`config.mk`:
```
export PLATFORM = ihp-sg13g2
export DESIGN_NAME = rr_arbiter4_flat
export DESIGN_NICKNAME = d
export VERILOG_FILES = /design/src/rtl/rr_arbiter4_if.sv /design/src/rtl/rr_arbiter4.sv /design/src/flat_wrapper.sv
export SDC_FILE = /design/constraint.sdc
export NUM_CORES = 1
export LEC_CHECK = 0
export BUFFER_PORTS_ARGS = -buffer_cell sg13g2_buf_4
export CAP_MARGIN = 20
export CORE_ASPECT_RATIO = 0.75
export CORE_MARGIN = 20
export CORE_UTILIZATION = 25
export DETAILED_ROUTE_END_ITERATION = 6
export PLACE_DENSITY = 0.5
export SLEW_MARGIN = 15
export SYNTH_ARGS = -nofsm -noshare
export SYNTH_HDL_FRONTEND = slang
export SYNTH_SLANG_ARGS = --single-unit
export TNS_END_PERCENT = 30
```
`constraint.sdc`:
```
create_clock -name clk -period 2.9 [get_ports clk]
set_input_delay 0.145 -clock clk [delete_from_list [all_inputs] [get_ports clk]]
set_output_delay 0.145 -clock clk [all_outputs]
set_load 0.03 [all_outputs]
```
`src/rtl/rr_arbiter4_if.sv`:
```
// Request/grant bundle between four clients and the round-robin arbiter.
interface rr_arbiter4_if;
    logic [3:0] req;
    logic [3:0] gnt;
    logic [1:0] gnt_idx;
    logic       gnt_valid;
    logic       hold_timeout;

    // Client side: drives requests, observes grants
    modport master (
        output req,
        input  gnt,
        input  gnt_idx,
        input  gnt_valid,
        input  hold_timeout
    );

    // Arbiter side: observes requests, drives grants
    modport slave (
        input  req,
        output gnt,
        output gnt_idx,
        output gnt_valid,
        output hold_timeout
    );
endinterface

```
`src/rtl/rr_arbiter4.sv`:
```
// Four-client round-robin arbiter with bounded grant tenure.
// A grant is held while its owner keeps requesting, for at most HOLD_MAX
// cycles; on release the owner drops to lowest priority and the next
// requester in rotation is granted on the same edge.
module rr_arbiter4 #(
    parameter int unsigned HOLD_MAX = 8
) (
    input  logic          clk,
    input  logic          rst,
    rr_arbiter4_if.slave  bus
);

    localparam int unsigned CNT_W = (HOLD_MAX > 1) ? $clog2(HOLD_MAX) : 1;
    localparam logic [CNT_W-1:0] CNT_LAST = CNT_W'(HOLD_MAX - 1);

    typedef enum logic {
        IDLE = 1'b0,
        BUSY = 1'b1
    } state_t;

    state_t           state;
    logic [1:0]       ptr;
    logic [1:0]       owner;
    logic [CNT_W-1:0] cnt;
    logic [3:0]       gnt_q;
    logic             gnt_valid_q;
    logic             hold_timeout_q;

    logic [1:0]       search_base_c;
    logic [1:0]       winner_c;
    logic             any_req_c;
    logic             at_limit_c;
    logic             release_c;

    // First requester found scanning base, base+1, base+2, base+3 (mod 4)
    function automatic logic [1:0] pick(input logic [3:0] r, input logic [1:0] base);
        logic [1:0] sel;
        logic [1:0] idx;
        sel = base;
        for (int k = 3; k >= 0; k--) begin
            idx = base + 2'(k);
            if (r[idx]) begin
                sel = idx;
            end
        end
        return sel;
    endfunction

    // Search order: ptr from IDLE; a release re-searches from owner+1,
    // which is the ptr value that release installs.
    always_comb begin
        search_base_c = ptr;
        if (state == BUSY) begin
            search_base_c = owner + 2'd1;
        end
        winner_c   = pick(bus.req, search_base_c);
        any_req_c  = |bus.req;
        at_limit_c = (cnt == CNT_LAST);
        release_c  = (state == BUSY) && (!bus.req[owner] || at_limit_c);
    end

    // Arbitration state and registered outputs
    always_ff @(posedge clk) begin
        if (rst) begin
            state          <= IDLE;
            ptr            <= 2'd0;
            owner          <= 2'd0;
            cnt            <= '0;
            gnt_q          <= 4'b0000;
            gnt_valid_q    <= 1'b0;
            hold_timeout_q <= 1'b0;
        end else begin
            hold_timeout_q <= 1'b0;
            if (state == IDLE) begin
                if (any_req_c) begin
                    state       <= BUSY;
                    owner       <= winner_c;
                    cnt         <= '0;
                    gnt_q       <= 4'b0001 << winner_c;
                    gnt_valid_q <= 1'b1;
                end
            end else begin
                if (!release_c) begin
                    cnt <= cnt + CNT_W'(1);
                end else begin
                    ptr            <= owner + 2'd1;
                    hold_timeout_q <= at_limit_c && bus.req[owner];
                    if (any_req_c) begin
                        owner <= winner_c;
                        cnt   <= '0;
                        gnt_q <= 4'b0001 << winner_c;
                    end else begin
                        state       <= IDLE;
                        gnt_q       <= 4'b0000;
                        gnt_valid_q <= 1'b0;
                    end
                end
            end
        end
    end

    // Owner register doubles as the index output so it persists through IDLE
    assign bus.gnt          = gnt_q;
    assign bus.gnt_idx      = owner;
    assign bus.gnt_valid    = gnt_valid_q;
    assign bus.hold_timeout = hold_timeout_q;

endmodule

```
`src/flat_wrapper.sv`:
```
// flat-port wrapper written by rule: the top's interface ports become plain ports
module rr_arbiter4_flat 
#(
    parameter int unsigned HOLD_MAX = 8
)
  (clk, rst, bus_req, bus_gnt, bus_gnt_idx, bus_gnt_valid, bus_hold_timeout);
  rr_arbiter4_if bus_i ();
  input  logic clk;
  input  logic rst;
  input wire logic [$bits(bus_i.req)-1:0] bus_req;
  output wire logic [$bits(bus_i.gnt)-1:0] bus_gnt;
  output wire logic [$bits(bus_i.gnt_idx)-1:0] bus_gnt_idx;
  output wire logic [$bits(bus_i.gnt_valid)-1:0] bus_gnt_valid;
  output wire logic [$bits(bus_i.hold_timeout)-1:0] bus_hold_timeout;
  assign bus_i.req = bus_req;
  assign bus_gnt = bus_i.gnt;
  assign bus_gnt_idx = bus_i.gnt_idx;
  assign bus_gnt_valid = bus_i.gnt_valid;
  assign bus_hold_timeout = bus_i.hold_timeout;
  rr_arbiter4 #(.HOLD_MAX(HOLD_MAX)) u_core (.clk(clk), .rst(rst), .bus(bus_i));
endmodule
```
==> flow_summary.ini, run 1 <==
[timing]
report.final.slew_viol_count = 0
max_freq_mhz = 738
worst_pin_slew_ns = 0.292
rsz0062_at_grt = false
skew_ns = 0.00237
finalCritPeriodShare_pct = 46.7
max-slew-margin-rel_pct = 88.3
fin_crit_ns = 1.36
finalSetupViolCount = 0
finalSetupTns_ns = 0
drv_fanout = 0
hold_violations = 0

[routing]
ant_nets = 0
via_per_inst = 5.98
metal2Wirelength_microns = 1460
drt_iter0_markers = 44
vias = 801
wire_per_inst_microns = 22.4
wl_metal4_microns = 17
wl_microns = 3010
drcViolationCount = 0
drtPass1Iterations = 4
wl_metal3_microns = 1520

[finish]
multiInputGateArea_sq_um = 826
final_nets = 142
area_growth_pct = 17.0
register_area_sq_um = 686
antenna_cells = 0
drive_gt1_share_pct = 14.9
fin_cells = 134
n_fill_cell = 408

[placed_design]
hpwl_microns = 2370
dp.cells = 131
port_buffers = 13
place_congestion = 0.476

[worst_setup_path]
endpoint_kind = register
cp.required_ns = 2.95
critPathSlowestCell = mux4_1
setup.worst_path.start_class = register
criticalPathCategory = reg2reg
crit_fanout = 7
max_stage_delay_ns = 0.32
path_cells = buf_1 -> mux4_1 -> and3_1 -> or2_1 -> a21o_1 -> a21oi_1
critPathBufInv = 1
path_delay_family = multiplexers
arrival_ns = 1.41

[logic_synthesis]
ys.flop_type = dfrbpq_1
synth_mux_area_share_pct = 4.56
yosysWarnings = 1
synthDistinctLibCells = 30
yosys-top-cells-count = dfrbpq_1 (14), nand2_1 (12), nand2b_1 (11), o21ai_1 (10), a21oi_1 (9)
synth-xor-area-share_pct = 0.890
syn_area_per_cell_sq_um = 15.7
synth_compound_gate_area_share_pct = 17.7
synth-simple-area-share_pct = 27.5
yosys-top-cells-area = dfrbpq_1 (42%), nand2b_1 (6.1%), o21ai_1 (5.6%)
synth_most_common_cell = dfrbpq_1
ys_seq_area_share_pct = 42.0
synth.top_cell.area_share_pct = 42.0
netlist_area_sq_mm = 0.00163
synth_cells = 104
synth_seq_cells = 14
yosysTopAreaCell = dfrbpq_1
synth_comb_area_leader = simple AND/OR/NAND/NOR gates

[power_and_ir_drop]
leakage_nw = 258
vdd_ir_drop_max_v = 0.00295
power_density_mw_per_mm2 = 242

[cts]
path_clk_slew_ns = 0.05
root_buffer = buf_4
tritoncts = built
htree_levels = 1
hold_buffers = 0
cts_setup_buffers = 0
cts_buffers = 3
cts.sinks = 14
clockBufferDepth = 2
cts_resized = 0
clk_latency_ns = 0.18

[grt]
track_usage_pct = 3.09
grt_pass1_vias = 829
grt_max_degree = 9
grt_pass1_wl_microns = 5130
gr-total-overflow = 0
grt_antenna_before_repair = 0

[floorplanning]
die-area_sq_mm = 0.0147
nWellTaps = 0
core-area_sq_mm = 0.00595
die_y_microns = 110
die-width_microns = 133
placementRows = 17
start_util_pct = 27.4
ioPinCount = 14

[status]
outcome = finished, final reports clean

[run]
maxCapViolCount = 0

[worst_hold_path]
hold_path.class = in2reg
## cells by family after synthesis
family                 after synthesis
buffers and inverters                9
AND/OR/NAND/NOR                     48
other                                1
flip-flops                          14
XOR/XNOR                             1
multiplexers                         3
AO/OA/AOI/OAI                       28
## report_power, final
part | switching [mW] | internal, mW
clock | 0.0414 | 0.0383
sequential | 0.00934 | 0.279
combinational | 0.0505 | 0.0436
total | 0.101 | 0.361
## path summary, 6_finish.rpt
check | depth (start not counted) | startpoint | end | slack (ns)
worst max-delay path | 6 | u_core.bus.gnt_idx[0] | u_core.bus.gnt_idx[1] | 1.54
worst min-delay path | 2 | rst | u_core.ptr[1] | 0.13
worst min register to register | 2 | u_core.bus.gnt[3] | u_core.bus.gnt[3] | 0.29
worst max register to register | 6 | u_core.bus.gnt_idx[0] | u_core.bus.gnt_idx[1] | 1.54
## sequential cells by signal, indices dropped and copies added (netlist names)
name,cells
u_core.bus.hold_timeout,1
u_core.cnt,3
u_core.bus.gnt,4
u_core.bus.gnt_idx,2
u_core.bus.gnt_valid,1
u_core.ptr,2
u_core.state,1
## metal layers
metal	vias to the layer above	track usage, %	part of all wire [%]
Metal5	-	0	0
Metal4	0	0	0.57
Metal3	6	5.55	51
Metal2	375	6.95	49
Metal1	420	-	-
## placed cells by master (no fill, tap or decap)
cell	n
nand2_1	12
and2_1	1
buf_4	16
a21oi_1	9
inv_1	5
o21ai_1	10
a21o_1	4
nor4_2	1
nand3b_1	4
buf_1	5
a221oi_1	2
nor2_1	5
xor2_1	1
nor2b_1	3
a21oi_2	1
mux2_1	2
nor2_2	1
or2_1	1
nor2b_2	1
nand4_1	1
nand2b_1	11
mux4_1	1
a22oi_1	2
nand3_1	4
and3_1	2
nor4_1	1
dfrbpq_1	14
tiehi	14
## layout make-up
class	count	area share (%)
clock buffer	3	2.28
multi-input combinational	80	43.3
inverter	5	1.43
timing repair buffer	18	11.8
sequential	14	35.9
tie	14	5.32
## per-stage QoR
step | instance area [sq um] | hold WS [ns] | utilization [%] | setup slack [ns] | power, mW
floorplan | 1730 | 0.218 | - | 1.76 | 0.363
global placement | 1870 | 0.280 | 31.3 | 1.55 | 0.387
detailed placement | 1870 | 0.282 | 31.3 | 1.59 | 0.386
CTS | 1910 | 0.128 | 32.1 | 1.55 | 0.464
global route | 1910 | 0.129 | 32.1 | 1.41 | 0.482
finish | 1910 | 0.128 | 32.1 | 1.54 | 0.462
(Power assumes the default switching activity.)
==> run 2: changes to the inputs <==
--- a/config.mk
+++ b/config.mk
@@ -11,7 +11,7 @@
 export CORE_MARGIN = 20
 export CORE_UTILIZATION = 25
 export DETAILED_ROUTE_END_ITERATION = 6
-export PLACE_DENSITY = 0.5
+export PLACE_DENSITY = 0.51
 export SLEW_MARGIN = 15
 export SYNTH_ARGS = -nofsm -noshare
 export SYNTH_HDL_FRONTEND = slang
==> constraint.sdc (replaced) <==
create_clock -name clk -period 1.2 [get_ports clk]
set_input_delay 0.06 -clock clk [delete_from_list [all_inputs] [get_ports clk]]
set_output_delay 0.06 -clock clk [all_outputs]
set_load 0.03 [all_outputs]
==> run 2 against run 1 <==
  * Critical path depth rose by 1
  * Non-clock buffer count rose by 4
  * Register-to-register slack got worse by 1.5 ns
  * Clock skew fell by 0.0011 ns
  * Clock power rose by 140%
  * Worst setup slack got worse by 1.5 ns
  * Fmax rose by 22%
  * Sequential share of layout area fell by 0.71 points
  * Largest power group unchanged
  * Highest routed layer unchanged
==> flow_summary.ini, run 2 (synthesis results as in run 1) <==
[cts]
path_clk_slew_ns = 0.05
hold_buffers = 0
cts_buffers = 3
cts.sinks = 14
clk_latency_ns = 0.18
root_buffer = buf_4
tritoncts = built
clockBufferDepth = 2
htree_levels = 1

[grt]
grt_pass1_wl_microns = 5280
grt_max_degree = 9
grt_antenna_before_repair = 0
grt_pass1_vias = 866
gr-total-overflow = 0
track_usage_pct = 3.23

[worst_setup_path]
path_cells = buf_1 -> buf_2 -> nand3b_1 -> o21ai_1 -> a22oi_1 -> nand4_1 -> o21ai_1
startpoint = u_core.state
setup.worst_path.start_class = register
r2r-start = u_core.state
critPathBufInv = 2
cp_common_cell = o21ai_1
max_stage_delay_ns = 0.23
path_delay_family = compound AO/OA/AOI/OAI gates
crit_fanout = 7
critPathSlowestCell = dfrbpq_2
arrival_ns = 1.15
endpoint_kind = register
cp.required_ns = 1.25
criticalPathCategory = reg2reg

[finish]
area_growth_pct = 20.0
final_common_cell = buf_4
drive_gt1_share_pct = 18.8
final_cell_mix = buf_4 (17), tiehi (14), nand2_1 (12), dfrbpq_1 (12)
antenna_cells = 0
n_fill_cell = 400
fin_cells = 138
largest_reg_flops = 4
final_nets = 146

[timing]
skew_ns = 0.00123
report.final.slew_viol_count = 0
finalCritPeriodShare_pct = 92.3
fin_crit_ns = 1.11
max_freq_mhz = 903
holdWs_ns = 0.0225
worst_pin_slew_ns = 0.286
finalSetupTns_ns = 0
finalSetupViolCount = 0
fin_ws_ns = 0.0920
max-slew-margin-rel_pct = 88.6
rsz0062_at_grt = false
hold_violations = 0
drv_fanout = 0

[placed_design]
hpwl_microns = 2540
dp.cells = 134
pre_cts_slack_ns = 0.00133
place_congestion = 0.476
port_buffers = 13

[power_and_ir_drop]
vdd_ir_drop_max_v = 0.00376
leakage_nw = 258
power_density_mw_per_mm2 = 578
total_power_mw = 1.13

[routing]
wire_per_inst_microns = 22.6
drt_iter0_markers = 61
drtPass1Iterations = 2
ant_nets = 0
via_per_inst = 5.71
wl_microns = 3130
vias = 788
drcViolationCount = 0

[floorplanning]
start_util_pct = 27.4
nWellTaps = 0
die_y_microns = 110
die-width_microns = 133
placementRows = 17
core-area_sq_mm = 0.00595
die-area_sq_mm = 0.0147
ioPinCount = 14

[status]
outcome = finished, final reports clean

[run]
maxCapViolCount = 0

[worst_hold_path]
hp-start = rst
hold_path.class = in2reg
## run 2: changes by cell type in the layout (fill, tap and decap cells not counted), sizes merged
cell  change
buf       +4
## run 2: stage by stage
step,utilization (%),instance area (sq um)
5_1_grt,32.9,1960
2_1_floorplan,-,1730
4_1_cts,32.5,1940
6_report,32.9,1960
3_5_place_dp,31.8,1890
3_3_place_gp,31.8,1890
## run 2: report_power, final
group / total, mW / internal, mW / switching [mW]
logic: 0.239 / 0.115 / 0.124
clock network: 0.193 / 0.0925 / 0.0999
registers: 0.699 / 0.676 / 0.0231
## run 2: worst paths after layout
| path | endpoint | slack [ns] | depth (start not counted) |
|---|---|---|---|
| worst min-delay path | u_core.cnt[0] | 0.02 | 2 |
| worst max register to register | u_core.bus.gnt[1] | 0.09 | 7 |
| worst max-delay path | u_core.bus.gnt[1] | 0.09 | 7 |
| worst min register to register | u_core.bus.gnt[0] | 0.29 | 2 |
## run 2: cell type report
class                      count  area [sq um]  area share (%)
clock buffer                   3          43.5            2.22
inverter                       5          27.2            1.39
multi-input combinational     80           831            42.4
sequential                    14           689            35.2
tie                           14           102            5.19
timing repair buffer          22           265            13.5
## run 2: worst reg2reg max path: stages (launching register included)
cell and delay [ns]:
dfrbpq_2 0.23, buf_1 0.10, buf_2 0.09, nand3b_1 0.05
o21ai_1 0.06, a22oi_1 0.15, nand4_1 0.19, o21ai_1 0.12
## run 2: routing by layer
layer	global-route usage, %	up-vias	routed length (microns)	part of all wire [%]
Metal4	0	0	15	0.48
Metal5	0	-	0	0
Metal1	-	428	-	-
Metal2	7.88	358	1630	52
Metal3	5.33	2	1480	47
## run 2: what timing repair did
item,in CTS,in global routing
pin swaps,0,4
endpoints found under the setup margin,1,8
resized for setup,1,4
setup buffers,0,1
==> run 3: changes to the inputs <==
--- a/config.mk
+++ b/config.mk
@@ -5,6 +5,7 @@
 export SDC_FILE = /design/constraint.sdc
 export NUM_CORES = 1
 export LEC_CHECK = 0
+export ABC_AREA = 1
 export BUFFER_PORTS_ARGS = -buffer_cell sg13g2_buf_4
 export CAP_MARGIN = 20
 export CORE_ASPECT_RATIO = 0.75
==> run 3 against run 2 <==
  * Routed wire length up 19%
  * Highest routed layer unchanged
  * Sequential share of layout area down 6.6 points
  * The flow now finishes with violations (negative setup slack)
  * First-iteration DRC count down 39%
  * Non-clock buffer count up 28
  * Global-route usage up 0.20 points
  * Count of clock-buffer cells in the layout is the same
  * Combinational power rose to 4.0 times the previous value
  * Final cell count is 51% higher
==> flow_summary.ini, run 3 <==
[grt]
grt_use_metal4_pct = 0
grt_pass1_vias = 1098
grt_antenna_before_repair = 0
use_metal3_pct = 6.28
gr-total-overflow = 0
busiest_layer = Metal2
metal2_usage_pct = 7.58
track_usage_pct = 3.43
grt_pass1_wl_microns = 6030
grt_max_degree = 8

[routing]
wire_per_inst_microns = 17.8
wl_metal4_microns = 34
metal2Wirelength_microns = 1800
ant_nets = 0
drt_iter0_markers = 37
drcViolationCount = 0
wl_metal3_microns = 1870
wl_microns = 3710
vias = 1081
drtPass1Iterations = 4
via_per_inst = 5.20

[logic_synthesis]
ys.flop_type = dfrbpq_1
ys_seq_area_share_pct = 38.1
syn_area_per_cell_sq_um = 12.6
synthDistinctLibCells = 19
yosysWarnings = 1
netlist_area_sq_mm = 0.00180
yosys-top-cells-area = dfrbpq_1 (38%), nand2_1 (13%), nand3_1 (7.6%)
synth_cells = 143
synth_seq_cells = 14
synth_most_common_cell = nand2_1
synth.top_cell.area_share_pct = 38.1
yosys-top-cells-count = nand2_1 (31), inv_1 (15), nand3_1 (15), dfrbpq_1 (14), nor2b_1 (14)
yosysTopAreaCell = dfrbpq_1

[floorplanning]
ioPinCount = 14
core-area_sq_mm = 0.00663
die-width_microns = 138
die-area_sq_mm = 0.0157
placementRows = 18
nWellTaps = 0
start_util_pct = 27.1
die_y_microns = 113

[worst_setup_path]
max_stage_delay_ns = 0.26
arrival_ns = 1.38
critPathBufInv = 0
critPathSlowestCell = dfrbpq_2
path_delay_family = simple AND/OR/NAND/NOR gates
crit_fanout = 6
endpoint_kind = register
cp.required_ns = 1.26
cp_common_cell = nand2_2
path_cells = nand2_2 -> nand2_2 -> nand2_2 -> nand2_2 -> nand2_2 -> nand3_1 -> nand3_1 -> nand3_1 -> nand3_1 -> nor2b_1 -> nor2b_1 -> nor2b_1
criticalPathCategory = reg2reg
setup.worst_path.start_class = register

[timing]
rsz0062_at_grt = true
fin_ws_ns = -0.114
finalCritPeriodShare_pct = 110
fin_crit_ns = 1.31
max-slew-margin-rel_pct = 90.2
finalSetupViolCount = 5
hold_violations = 0
finalSetupTns_ns = -0.478
skew_ns = 0.00308
report.final.slew_viol_count = 0
drv_fanout = 0
max_freq_mhz = 761
worst_pin_slew_ns = 0.246
holdWs_ns = 0.0176

[cts]
tritoncts = built
clk_latency_ns = 0.18
root_buffer = buf_4
cts_buffers = 3
clockBufferDepth = 2
htree_levels = 1
path_clk_slew_ns = 0.05
cts.sinks = 14
hold_buffers = 0

[power_and_ir_drop]
total_power_mw = 1.97
leakage_nw = 272
vdd_ir_drop_max_v = 0.00744
power_density_mw_per_mm2 = 812

[placed_design]
place_congestion = 0.510
hpwl_microns = 2960
port_buffers = 13

[finish]
postLayoutCoreUtil_pct = 36.5
drive_gt1_share_pct = 25.0
final_cell_mix = buf_1 (36), nand2_2 (22), nand2_1 (19)
final_common_cell = buf_1
final_nets = 216
antenna_cells = 0
n_fill_cell = 451
area_growth_pct = 34.6
largest_reg_flops = 4

[worst_hold_path]
hold_path.class = in2reg

[run]
maxCapViolCount = 0

[status]
failed_checks = negative setup slack
outcome = complete, but fails checks
==> run 3: changes by cell type after synthesis, sizes merged, moves of 9 or more <==
cell / previous run / this run
nor2b: 4 / 14
nor2: 6 / 15
nand2: 12 / 41
nand2b: 11 / 1
nand3: 4 / 15
inv: 5 / 17
==> run 3: logic make-up after synthesis <==
kind of cell              Yosys count  synth area share [%]
AOI/OAI and AO/OA                  18                  9.07
xor gates and xnor gates            2                  1.61
buffers and inverters              18                  8.47
DFF                                14                  38.1
other                               1                 0.403
and+or+nand+nor                    90                  42.3
==> run 3: repair_timing <==
item                       in CTS  in global routing
setup endpoints to repair       8                 10
pin swaps                       7                  5
hold endpoints to repair        0                  0
setup buffers                   8                  4
gates resized for setup        11                  9
==> run 3: per-layer routing <==
layer,vias up,part of all wire (%)
Metal5,-,0
Metal4,0,0.92
Metal3,11,50
Metal2,485,49
Metal1,585,-
==> run 3: area by class of cell <==
cell class | instances | area, sq um | share of cell area [%]
repair buffers | 50 | 459 | 19.0
multi-input cells | 110 | 1020 | 41.9
inverters | 17 | 109 | 4.49
flip-flops and latches | 14 | 693 | 28.6
tie cells | 14 | 102 | 4.19
clock buffers | 3 | 43.5 | 1.80
==> run 3: final timing paths <==
path,from,to,slack [ns],depth (start not counted)
worst max-delay path,u_core.state,u_core.bus.gnt[2],-0.11,12
worst min-delay path,rst,u_core.state,0.02,2
worst max register to register,u_core.state,u_core.bus.gnt[2],-0.11,12
worst min register to register,u_core.cnt[2],u_core.cnt[2],0.29,2
==> run 3: where the power goes <==
group | switching (mW) | internal, mW | total [mW]
sequential | 0.0622 | 0.764 | 0.826
clock | 0.102 | 0.0925 | 0.194
combinational | 0.534 | 0.413 | 0.947
==> run 3: through the flow <==
stage / cells / setup WS, ns / instance area, sq um
floorplan: 156 / 0.00842 / 1900
global placement: 193 / -0.139 / 2220
detailed placement: 193 / -0.186 / 2220
CTS: 204 / -0.114 / 2360
global route: 208 / -0.291 / 2420
finish: 208 / -0.114 / 2420
